$ cat src/rtl/scan_bist_ctrl.sv
`default_nettype none
// ============================================================================
// Module   : scan_bist_ctrl
// Summary  : Scan-BIST controller for a single scan chain. An LFSR feeds
//            pseudo-random patterns serially into the chain, the block
//            sequences shift/capture, and the chain output is compacted
//            into a MISR signature.
// Revision : 1.0 - initial release
// ============================================================================
module scan_bist_ctrl #(
  parameter int                 CHAIN_LEN    = 16,
  parameter int                 NUM_PATTERNS = 64,
  parameter int                 LFSR_W       = 16,
  parameter logic [LFSR_W-1:0]  LFSR_TAPS    = 16'hB400,
  parameter logic [LFSR_W-1:0]  LFSR_SEED    = 16'hACE1,
  parameter int                 MISR_W       = 16,
  parameter logic [MISR_W-1:0]  MISR_TAPS    = 16'hB400
) (
  input  logic              clk_i,
  input  logic              rst_i,
  input  logic              start_i,
  input  logic              scan_out_i,
  output logic              scan_en_o,
  output logic              scan_in_o,
  output logic              capture_o,
  output logic              busy_o,
  output logic              done_o,
  output logic [15:0]       pattern_cnt_o,
  output logic [MISR_W-1:0] signature_o
);

  // Shift counter is wide enough to hold CHAIN_LEN-1.
  localparam int CW = (CHAIN_LEN > 2) ? $clog2(CHAIN_LEN) : 1;
  localparam logic [CW-1:0] C_LAST_SHIFT = CW'(CHAIN_LEN - 1);
  localparam logic [15:0]   C_NUM_PAT    = 16'(NUM_PATTERNS);
  // An all-zero seed would lock the LFSR, so it is replaced by 1.
  localparam logic [LFSR_W-1:0] C_SEED = (LFSR_SEED == '0) ? LFSR_W'(1) : LFSR_SEED;

  typedef enum logic [2:0] {
    S_IDLE    = 3'd0,
    S_SHIFT   = 3'd1,
    S_CAPTURE = 3'd2,
    S_UNLOAD  = 3'd3,
    S_DONE    = 3'd4
  } state_t;

  state_t              state_q, state_d;
  logic [LFSR_W-1:0]   lfsr_q, lfsr_d;
  logic [MISR_W-1:0]   misr_q, misr_d;
  logic [CW-1:0]       shift_cnt_q, shift_cnt_d;
  logic [15:0]         pcnt_q, pcnt_d;
  logic [LFSR_W-1:0]   lfsr_step;
  logic [MISR_W-1:0]   misr_step;
  logic [15:0]         pcnt_inc;

  // State and datapath registers; reset aborts any run and clears the signature.
  always_ff @(posedge clk_i or posedge rst_i) begin
    if (rst_i) begin
      state_q     <= S_IDLE;
      lfsr_q      <= C_SEED;
      misr_q      <= '0;
      shift_cnt_q <= '0;
      pcnt_q      <= '0;
    end else begin
      state_q     <= state_d;
      lfsr_q      <= lfsr_d;
      misr_q      <= misr_d;
      shift_cnt_q <= shift_cnt_d;
      pcnt_q      <= pcnt_d;
    end
  end

  // Next-state logic: sequencing, LFSR advance and MISR compaction.
  always_comb begin
    state_d     = state_q;
    lfsr_d      = lfsr_q;
    misr_d      = misr_q;
    shift_cnt_d = shift_cnt_q;
    pcnt_d      = pcnt_q;
    lfsr_step   = {lfsr_q[LFSR_W-2:0], ^(lfsr_q & LFSR_TAPS)};
    misr_step   = {misr_q[MISR_W-2:0], 1'b0}
                ^ (misr_q[MISR_W-1] ? MISR_TAPS : '0)
                ^ {{(MISR_W-1){1'b0}}, scan_out_i};
    pcnt_inc    = pcnt_q + 16'd1;
    case (state_q)
      S_IDLE, S_DONE: begin
        if (start_i) begin
          state_d     = S_SHIFT;
          lfsr_d      = C_SEED;
          misr_d      = '0;
          shift_cnt_d = '0;
          pcnt_d      = '0;
        end
      end
      S_SHIFT: begin
        lfsr_d = lfsr_step;
        // The first load only flushes pre-test contents; do not compact it.
        if (pcnt_q != 16'd0) misr_d = misr_step;
        if (shift_cnt_q == C_LAST_SHIFT) begin
          shift_cnt_d = '0;
          state_d     = S_CAPTURE;
        end else begin
          shift_cnt_d = shift_cnt_q + 1'b1;
        end
      end
      S_CAPTURE: begin
        pcnt_d  = pcnt_inc;
        state_d = (pcnt_inc == C_NUM_PAT) ? S_UNLOAD : S_SHIFT;
      end
      S_UNLOAD: begin
        misr_d = misr_step;
        if (shift_cnt_q == C_LAST_SHIFT) begin
          shift_cnt_d = '0;
          state_d     = S_DONE;
        end else begin
          shift_cnt_d = shift_cnt_q + 1'b1;
        end
      end
      default: state_d = S_IDLE;
    endcase
  end

  // Output decode from registered state only.
  always_comb begin
    scan_en_o = 1'b0;
    scan_in_o = 1'b0;
    capture_o = 1'b0;
    busy_o    = 1'b0;
    done_o    = 1'b0;
    case (state_q)
      S_SHIFT: begin
        scan_en_o = 1'b1;
        scan_in_o = lfsr_q[LFSR_W-1];
        busy_o    = 1'b1;
      end
      S_CAPTURE: begin
        capture_o = 1'b1;
        busy_o    = 1'b1;
      end
      S_UNLOAD: begin
        scan_en_o = 1'b1;
        busy_o    = 1'b1;
      end
      S_DONE:  done_o = 1'b1;
      default: ;
    endcase
  end

  assign pattern_cnt_o = pcnt_q;
  assign signature_o   = misr_q;

endmodule
`default_nettype wire

$ cat config.mk
export PLATFORM = ihp-sg13g2
export DESIGN_NAME = scan_bist_ctrl
export DESIGN_NICKNAME = d
export VERILOG_FILES = /design/src/rtl/scan_bist_ctrl.sv
export SDC_FILE = /design/constraint.sdc
export NUM_CORES = 1
export LEC_CHECK = 0
export BUFFER_PORTS_ARGS = -buffer_cell sg13g2_buf_4
export CAP_MARGIN = 20
export CORE_AREA = 25 25 140 143
export CTS_CLUSTER_DIAMETER = 80
export DETAILED_ROUTE_END_ITERATION = 7
export DIE_AREA = 0 0 165 168
export PLACE_DENSITY_LB_ADDON = 0.3
export SLEW_MARGIN = 40
export SYNTH_ARGS = -nofsm -noshare
export SYNTH_HDL_FRONTEND = slang
export SYNTH_SLANG_ARGS = --single-unit
$ cat constraint.sdc
create_clock -name clk_i -period 2.6 [get_ports clk_i]
set_input_delay 0.26 -clock clk_i [delete_from_list [all_inputs] [get_ports clk_i]]
set_output_delay 0.26 -clock clk_i [all_outputs]
set_load 0.03 [all_outputs]
==> results of run 1 <==
through the flow:
stage / utilization (%) / hold WS (ns) / total power, uW
floorplan: - / 0.257 / 2710
global placement: 44.3 / 0.267 / 3050
detailed placement: 44.3 / 0.268 / 3070
CTS: 45.3 / 0.194 / 3370
global route: 45.3 / 0.178 / 3560
finish: 45.3 / 0.194 / 3350
worst max-delay path, stage by stage, from the launching register on:
cell and delay, ns:
dfrbpq_1 0.21, buf_1 0.16, nand2b_2 0.16, inv_4 0.08
nand2_1 0.11, nor2_1 0.08, buf_4 0.13
cell type report:
cell class | instances | area [um2] | share of cell area (%)
inverters | 38 | 214 | 3.65
flip-flops and latches | 55 | 2690 | 45.9
clock inverters | 1 | 5.44 | 0.0927
repair buffers | 69 | 791 | 13.5
multi-input cells | 202 | 2030 | 34.7
clock buffers | 9 | 131 | 2.23
Yosys cell counts:
library cell   n  share of area (%)
nor2_1        19                2.7
and3_1         2               0.49
nand2b_2       1               0.28
nand2_1       21                3.0
nand4_1       10                2.1
and3_2         1               0.25
buf_8          4                1.8
nor4_2         3                1.3
and4_1         3               0.84
nor2b_1        2               0.35
xnor2_1       11                3.1
inv_4          1               0.21
nand3_1        9                1.6
buf_1          1               0.14
xor2_1         2               0.56
and2_1         6                1.1
inv_1         36                3.8
dfrbpq_1      55                 52
a21o_1         7                1.7
nand2_2        2               0.42
buf_2          6                1.1
nor2b_2        1               0.25
a22oi_1       16                3.4
o21ai_1       57                 10
a21oi_2        2               0.56
nor3_1         5               0.88
and4_2         1               0.32
nand3b_1       3               0.74
a21oi_1        8                1.4
inv_2          1               0.14
nor2_2         3               0.63
mux2_1         1               0.35
nor4_1         2               0.42
or4_1          1               0.28
buf_4          4                1.1
nand2b_1       2               0.35
or2_1          1               0.18
metal layers:
| metal | GRT usage, % | vias to the layer above | wire [um] |
|---|---|---|---|
| Metal1 | - | 1238 | - |
| Metal5 | 0 | - | 0 |
| Metal3 | 7.54 | 28 | 4180 |
| Metal4 | 0 | 0 | 89 |
| Metal2 | 11.1 | 1038 | 4890 |
report_power, final:
| part | total (uW) | switching (uW) | internal (uW) |
|---|---|---|---|
| registers | 1770 | 152 | 1610 |
| clock network | 306 | 177 | 129 |
| logic | 1280 | 768 | 511 |
state kept, by name, summed over array words and instances (netlist names):
name           flops
lfsr_q            16
pattern_cnt_o     16
shift_cnt_q        4
signature_o       16
state_q            3
cells by family (layout without fill, tap and decap cells):
group / count (synthesis) / count (layout) / share of synthesized area, %
buffers and inverters: 53 / 117 / 8.30
xor gates and xnor gates: 13 / 13 / 3.66
DFF: 55 / 55 / 52.3
and+or+nand+nor: 98 / 98 / 18.3
muxes: 1 / 1 / 0.352
AOI/OAI and AO/OA: 90 / 90 / 17.1
how the worst min path moves through the flow:
stage / cells after the start / startpoint / slack [ns] / end
after CTS: 2 / start_i / 0.19 / state_q[2]
after detailed placement: 1 / lfsr_q[7] / 0.27 / lfsr_q[8]
after global placement: 1 / lfsr_q[7] / 0.27 / lfsr_q[8]
after floorplan: 1 / lfsr_q[0] / 0.26 / lfsr_q[1]
final: 2 / start_i / 0.19 / state_q[2]
after global routing: 2 / start_i / 0.18 / state_q[2]
placed cells by master (no fill, tap or decap), drive strengths merged, types with 2 or more instances in the layout:
cell type and count:
and4 4, nor2 22, and2 6, nand2b 3, a21o 7, a21oi 10
o21ai 57, nand4 10, buf 78, dfrbpq 55, xnor2 11, nand2 23
xor2 2, nor3 5, inv 39, nand3b 3, and3 3, nor2b 3
a22oi 16, nand3 9, nor4 5
==> impl_results.md, run 1 <==
* Avg Cell Area, Syn at 16.6 um2
* Overflow after GRT at 0
* Syn_nets at 314
* Setup WS post-layout at 1.17 ns
* Worst skew pair latency at 0.25 ns
* GPL Wtd Cong at 0.467
* Cells after Synth at 310
* # resized after CTS at 0
* Register-to-Register Path Depth at 7
* Data arrival, critical path at 1.17 ns
* Final nets at 379
* ANT cells at 0
* Yosys warns at 1
* Max-capacitance violation count at 0
* Die width at 165 um
* Max VDD drop at 8.70 mV
* Vias in the first global route at 2370
* Die Ht at 168 um
* Post-CTS setup buffer count at 0
* Clk sinks at 55
* CP Capture Point: scan_in_o
* Worst r2r src: state_q[0]
* Die Area at 27700 um2
* Fin cells at 374
* Final Hold Viols at 0
* Iter 0 DRT Violations at 92
* Slew HR at 88.4%
* Pre-CTS setup slack at 1.29 ns
* Area grow syn2layout at 13.8%
* Flops & latches, synth at 55
* Remaining antenna violation count at 0
* CTS tree: built
* Post-DP Area at 5730 um2
* Design Area, Final at 5870 um2
* Worst setup EP type: primary output
* CP Data Required Time at 2.34 ns
* H-tree Lvls at 3
* Pleak at 0.473 uW
* Hold Crit Class: input port to flip-flop
* Layout fillers at 784
* Yosys cell types at 37
* RSZ-0062 raised after global routing: no
* CTS root buf: buf_4
* DP HPWL at 7.02 mm
* Max-fanout violation count at 0
* Post-DR vias/cell at 6.16
* Reg2Reg Setup Slack at 1.29 ns
* Initial antenna violation count at 0
* Rows at 30
* Count of input and output buffers at 40
* Tightest Pin Transition at 0.290 ns
* Clock buffer depth at 2
* Critical path class: flip-flop to primary output
* Top-level port count at 41
* Core Area at 13000 um2
* Drt first pass iters at 4
* # DRC at 0
* Via count at 2304
* Slew Viols, Final at 0
* DR WL/cell at 24.5 um
* Hold Buf Count CTS at 0
* PwrDens at 571 nW/um2
* Mapped Area at 5160 um2
* Critical path startpoint category: flip-flop
* Worst-path maximum fanout at 7
* Largest net degree at the start of global routing at 9
* Min Tclk post-route at 1.43 ns
* Post-synthesis sequential area ratio at 52.3%
* Global Route Usage Sum at 4.59%
* Layout cell share with drive strength beyond 1 at 17.4%
* FMAX at 697 MHz
* Well Taps at 0
* Final worst path period share at 55.2%
* Crit path from: state_q[0]
* Cell count after placement at 364
* Clock transition at the registers of the reported paths at 0.05 ns
* Final setup fails at 0
* Reg-to-Reg End: signature_o[6]
* Status: complete, no violations
* Initial Util at 39.8%
* Total negative setup slack at 0 ns
* TritonCTS Buffers at 9
* Clock Skews at 0.00875 ns
* Final WL at 9.15 mm
* First-pass GRT wire length at 14.6 mm
(Power assumes the default switching activity.)
==> inputs of run 2 (changes only) <==
- clock period: 2.6 -> 1.43 ns (I/O delays scaled with it)
==> impl_results.md, run 2 (same netlist as run 1, synthesis figures left out) <==
* Status: complete, no violations
* Register-to-Register Path Depth at 5 (-2)
* Slew Viols, Final at 0 (unchanged)
* Well Taps at 0 (unchanged)
* Data arrival, critical path at 1.37 ns (+0.20 ns)
* ANT cells at 0 (unchanged)
* TritonCTS Buffers at 9 (unchanged)
* CP Data Required Time at 1.54 ns (-0.80 ns)
* Worst r2r src: pattern_cnt_o[1]
* Setup WS post-layout at 0.174 ns (-0.991 ns)
* Layout fillers at 779 (-0.64%)
* FMAX at 796 MHz
* Drt first pass iters at 6 (+2)
* Remaining antenna violation count at 0 (unchanged)
* Post-DR vias/cell at 6.20 (+0.70%)
* Die Ht at 168 um (unchanged)
* Crit path from: pattern_cnt_o[1]
* Slew HR at 91.1% (+2.7 points)
* Via count at 2345 (+1.8%)
* Pre-CTS setup slack at 0.195 ns (-1.09 ns)
* Vias in the first global route at 2435 (+2.7%)
* Final worst path period share at 87.8%
* Metal4 Wirelength at 153 um (+72%)
* Pleak at 0.471 uW (-0.51%)
* Commonest cells after routing, fill and taps aside: 57 x o21ai_1, 54 x dfrbpq_1, 49 x buf_4, 37 x inv_1, 25 x buf_1
* Overflow after GRT at 0 (unchanged)
* RSZ-0062 raised after global routing: no
* Multi-input logic area at 2030 um2 (unchanged)
* DP HPWL at 7.33 mm (+4.4%)
* Area grow syn2layout at 15.0%
* Layout cell share with drive strength beyond 1 at 19.6% (+2.2 points)
* Power Total at 6120 uW (+83%)
* Final Hold Viols at 0 (unchanged)
* Iter 0 DRT Violations at 126 (+37%)
* Initial antenna violation count at 0 (unchanged)
* Count of input and output buffers at 40 (unchanged)
* Rows at 30 (unchanged)
* Final WL at 9.44 mm (+3.2%)
* Worst-path maximum fanout at 8 (+1)
* CTS root buf: buf_4
* Worst skew pair latency at 0.24 ns (about the same)
* Final nets at 383 (+1.1%)
* H-tree Lvls at 3 (unchanged)
* Storage cell area at 2700 um2 (about the same)
* Cell count after placement at 366 (+0.55%)
* Die width at 165 um (unchanged)
* CTS tree: built
* CP Capture Point: state_q[1]
* Post-DP Area at 5780 um2 (+0.73%)
* Worst setup EP type: flip-flop
* Max VDD drop at 14.6 mV (+68%)
* Clock Skews at 0.00542 ns (-0.00333 ns)
* Max-fanout violation count at 0 (unchanged)
* Clock buffer depth at 2 (unchanged)
* Largest net degree at the start of global routing at 9 (unchanged)
* Commonest non-fill, non-tap cell in the layout: o21ai_1
* Critical path class: flip-flop to flip-flop
* Metal3 Wirelength at 4.32 mm (+3.4%)
* Critical path startpoint category: flip-flop
* Hold Crit Class: input port to flip-flop
* Core Area at 13000 um2 (unchanged)
* Min Tclk post-route at 1.26 ns
* DR WL/cell at 25.0 um (+2.1%)
* Final setup fails at 0 (unchanged)
* Top-level port count at 41 (unchanged)
* Reg2Reg Setup Slack at 0.17 ns (-1.12 ns)
* Wire length on Metal2 at 4.96 mm (+1.4%)
* Clk sinks at 55 (unchanged)
* Die Area at 27700 um2 (unchanged)
* Hold Buf Count CTS at 0 (unchanged)
* PwrDens at 1030 nW/um2 (+81%)
* Tightest Pin Transition at 0.222 ns (-0.0674 ns)
* Reg-to-Reg End: state_q[1]
* First-pass GRT wire length at 15.0 mm (+2.9%)
* Design Area, Final at 5930 um2 (+1.0%)
* Total negative setup slack at 0 ns (unchanged)
* Fin cells at 378 (+1.1%)
* Clock transition at the registers of the reported paths at 0.05 ns (about the same)
* # DRC at 0 (unchanged)
* Initial Util at 39.8% (unchanged)
* GPL Wtd Cong at 0.479 (+2.6%)
* Max-capacitance violation count at 0 (unchanged)
* Global Route Usage Sum at 4.75% (+0.16 points)
-- run 2: cell count changes in the layout (fill, tap and decap cells not counted) --
cell and delta:
buf_2 +7, buf_1 -4, buf_8 +1, dfrbpq_1 -1, dfrbpq_2 +1
-- run 2: metal layers --
metal | vias to the layer above | part of all wire (%) | GRT usage (%)
Metal3 | 44 | 46 | 7.80
Metal5 | - | 0.13 | 0
Metal2 | 1051 | 53 | 11.5
Metal4 | 2 | 1.6 | 0
Metal1 | 1248 | - | -
-- run 2: worst min path at each step --
| stage | startpoint | end | slack, ns | depth (start not counted) |
|---|---|---|---|---|
| after floorplan | start_i | state_q[2] | 0.22 | 1 |
| after global placement | lfsr_q[7] | lfsr_q[8] | 0.26 | 1 |
| after detailed placement | lfsr_q[9] | lfsr_q[10] | 0.27 | 1 |
| after CTS | start_i | state_q[2] | 0.09 | 2 |
| after global routing | start_i | state_q[2] | 0.08 | 2 |
| final | start_i | state_q[2] | 0.09 | 2 |
-- run 2: metrics by stage --
step	hold slack (ns)	util, %
finish	0.0946	45.8
global route	0.0823	45.8
CTS	0.0930	45.6
detailed placement	0.268	44.6
global placement	0.265	44.6
floorplan	0.224	-
-- run 2: repair_timing --
item	in CTS	in global routing
setup buffers	0	2
setup endpoints to repair	1	1
resized for setup	1	1
-- run 2: worst max-delay path: stages, from the launching register on --
cell	delay, ns
dfrbpq_1	0.27
and4_2	0.27
buf_1	0.16
and2_1	0.18
nand4_1	0.13
o21ai_1	0.11
-- run 2: cell type report --
cell class | count | area share [%]
clock buffer | 9 | 2.20
clock inverter | 1 | 0.0918
inverter | 38 | 3.61
multi-input combinational | 202 | 34.3
sequential | 55 | 45.5
timing repair buffer | 73 | 14.3
-- run 2: report_power, final --
part / switching (uW) / internal (uW)
combinational: 1380 / 956
sequential: 292 / 2940
clock: 315 / 234
total: 1990 / 4130
==> inputs of run 3 (changes only) <==
- ABC_AREA: unset -> 1
- CORE_AREA: 25 25 140 143 -> 25 25 134 137
- DIE_AREA: 0 0 165 168 -> 0 0 159 162
==> impl_results.md, run 3 <==
* Status: finished with violations
* Failing checks: setup timing
* Via count at 2136 (-8.9%)
* Final worst path period share at 103% (+15 points)
* Clock buffer depth at 2 (unchanged)
* Cell count after placement at 363 (-0.82%)
* Remaining antenna violation count at 0 (unchanged)
* TritonCTS Buffers at 9 (unchanged)
* Critical Path Max Stage Delay at 0.20 ns (-0.07 ns)
* Final nets at 386 (+0.78%)
* Critical path class: flip-flop to flip-flop
* Commonest cells after routing, fill and taps aside: 51 x dfrbpq_1, 49 x buf_4, 49 x buf_1, 48 x o21ai_1, 47 x nand2_1
* Setup WS post-layout at -0.0384 ns (-0.213 ns)
* Slowest-stage cell, CP: dfrbpq_2
* Post-synthesis sequential area ratio at 58.6% (+6.4 points)
* Slew HR at 91.7% (+0.59 points)
* Final WL at 8.48 mm (-10%)
* Yosys cell types at 21 (-43%)
* Iter 0 DRT Violations at 121 (-4.0%)
* CTS root buf: buf_4
* Top_reg_cell synth: dfrbpq_1
* Critical path depth at 12 (+7)
* Worst-path maximum fanout at 3 (-5)
* Max-capacitance violation count at 0 (unchanged)
* RSZ-0062 raised after global routing: yes
* # DRC at 0 (unchanged)
* Clk sinks at 55 (unchanged)
* Clock transition at the registers of the reported paths at 0.05 ns (about the same)
* Crit path max-delay family: simple AND/OR/NAND/NOR gates
* Synth cell count leaders: 55 x dfrbpq_1, 48 x o21ai_1, 47 x nand2_1, 45 x inv_1, 21 x nand3_1
* Area grow syn2layout at 24.6%
* First-pass GRT wire length at 14.2 mm (-5.7%)
* FMAX at 681 MHz (-14%)
* Cells after Synth at 285 (-8.1%)
* Core Util, Final at 48.1% (+2.4 points)
* Post-DR vias/cell at 5.52 (-11%)
* Yosys warns at 1 (unchanged)
* Most frequent cell on the critical path: nand2_2
* Hold Buf Count CTS at 0 (unchanged)
* Data arrival, critical path at 1.58 ns (+0.21 ns)
* CTS tree: built
* Avg Cell Area, Syn at 16.1 um2 (-3.1%)
* Final Hold Viols at 0 (unchanged)
* Worst Hold Slack at 0.0853 ns (-0.00930 ns)
* Commonest non-fill, non-tap cell in the layout: dfrbpq_1
* Die width at 159 um (-3.6%)
* Hold path cells at 3 (+1)
* Worst setup EP type: flip-flop
* ANT cells at 0 (unchanged)
* Well Taps at 0 (unchanged)
* Vias in the first global route at 2271 (-6.7%)
* Yosys top cell area share at 58.6% (+6.4 points)
* Flops & latches, synth at 55 (unchanged)
* Final setup fails at 2 (+2)
* Max-fanout violation count at 0 (unchanged)
* Initial Util at 38.6% (-1.2 points)
* GPL Wtd Cong at 0.488 (+1.7%)
* Critical path startpoint category: flip-flop
* Layout cell share with drive strength beyond 1 at 18.9% (-0.71 points)
* Total negative setup slack at -0.0390 ns (-0.0390 ns)
* Die Area at 25800 um2 (-7.1%)
* HP Start: scan_out_i
* Count of input and output buffers at 40 (unchanged)
* Initial antenna violation count at 0 (unchanged)
* Syn_nets at 289 (-8.0%)
* DR WL/cell at 21.9 um (-12%)
* Register-to-Register Path Depth at 12 (+7)
* Mapped Area at 4590 um2 (-11%)
* Min Tclk post-route at 1.47 ns (+0.213 ns)
* Top-level port count at 41 (unchanged)
* H-tree Lvls at 3 (unchanged)
* Die Ht at 162 um (-3.6%)
* Hold Crit Class: input port to flip-flop
* Worst r2r src: pattern_cnt_o[1]
* Area contributors post-synth: dfrbpq_1 59%, o21ai_1 9.5%, nand2_1 7.4%, inv_1 5.3%, nand3_1 4.1%
* Critical Path, Cell by Cell: nand2_2 > nor3_2 > nand4_1 > nor3_2 > nand4_1 > buf_2 > nor2_2 > nand2_2 > xnor2_1 > nor2_1 > nand2_2 > a21oi_2
* Tightest Pin Transition at 0.207 ns (-0.0149 ns)
* Pleak at 0.413 uW (-12%)
* Worst Path Buf+Inv at 1 (unchanged)
* Core Area at 11900 um2 (-8.2%)
* Fin cells at 387 (+2.4%)
* Largest net degree at the start of global routing at 9 (unchanged)
* Overflow after GRT at 0 (unchanged)
* Max VDD drop at 11.5 mV (-21%)
* Drt first pass iters at 4 (-2)
* Worst skew pair latency at 0.24 ns (about the same)
* Leading area contributor after synthesis: dfrbpq_1
* Crit path from: pattern_cnt_o[1]
* Clock Skews at 0.00662 ns (+0.00120 ns)
* PwrDens at 1120 nW/um2 (+8.2%)
* Slew Viols, Final at 0 (unchanged)
* DP HPWL at 6.72 mm (-8.3%)
* Rows at 29 (-3.3%)
* Top-count cell post-synth: dfrbpq_1
* CP Data Required Time at 1.54 ns (about the same)
* Global Route Usage Sum at 4.73% (-0.017 points)
## run 3: final timing paths
| check | to | slack [ns] |
|---|---|---|
| hold reg to reg | lfsr_q[5] | 0.29 |
| hold / removal | signature_o[0] | 0.09 |
| max in group asynchronous | signature_o[4] | 0.81 |
| setup reg to reg | state_q[1] | -0.04 |
| setup / recovery | state_q[1] | -0.04 |
| min in group asynchronous | shift_cnt_q[0] | 0.28 |
## run 3: final cells by class
class	instances	area [um2]
Clock buffer	15	174
Fill cell	716	6170
Inverter	47	261
Sequential cell	55	2700
Multi-Input combinational cell	179	1610
Clock inverter	1	5.44
Timing Repair Buffer	90	971
## run 3: metal layers
| layer | GRT usage, % | up-vias | wire length [um] |
|---|---|---|---|
| Metal1 | - | 1173 | - |
| Metal2 | 11.9 | 939 | 4480 |
| Metal3 | 7.58 | 24 | 3890 |
| Metal4 | 0 | 0 | 112 |
| Metal5 | 0 | - | 0 |
## run 3: kinds of logic (layout without fill, tap and decap cells)
family / after synthesis / in the layout / share of synthesized area, %
AND/OR/NAND/NOR: 109 / 109 / 20.1
XOR/XNOR: 9 / 9 / 2.84
AO/OA/AOI/OAI: 61 / 61 / 12.2
flip-flops: 55 / 55 / 58.6
buffers and inverters: 51 / 153 / 6.28
## run 3: per-stage QoR
step	worst slack, ns	total power, uW	instance area (um2)
2_1_floorplan	-0.0727	4770	4600
3_3_place_gp	0.0455	5780	5480
3_5_place_dp	-0.0532	5810	5480
5_1_grt	-0.225	6820	5720
4_1_cts	-0.0368	6450	5740
6_report	-0.0384	6390	5720
## run 3: where the power goes
group / total (uW) / internal (uW) / switching (uW)
Sequential: 3330 / 3030 / 306
Combinational: 2440 / 960 / 1480
Clock: 615 / 281 / 334
Total: 6390 / 4270 / 2120
## run 3: worst register-to-register path, stage delays in order, from the launching register on
cell      delay [ns]
dfrbpq_2        0.20
nand2_2         0.06
nor3_2          0.10
nand4_1         0.17
nor3_2          0.11
nand4_1         0.11
buf_2           0.12
nor2_2          0.08
nand2_2         0.08
xnor2_1         0.12
nor2_1          0.09
nand2_2         0.06
a21oi_2         0.05
## run 3: what timing repair did
| action | in CTS | in global routing |
|---|---|---|
| setup endpoints to repair | 4 | 20 |
| resized for setup | 4 | 1 |
| setup buffers | 10 | 3 |
| pin swaps | 0 | 2 |
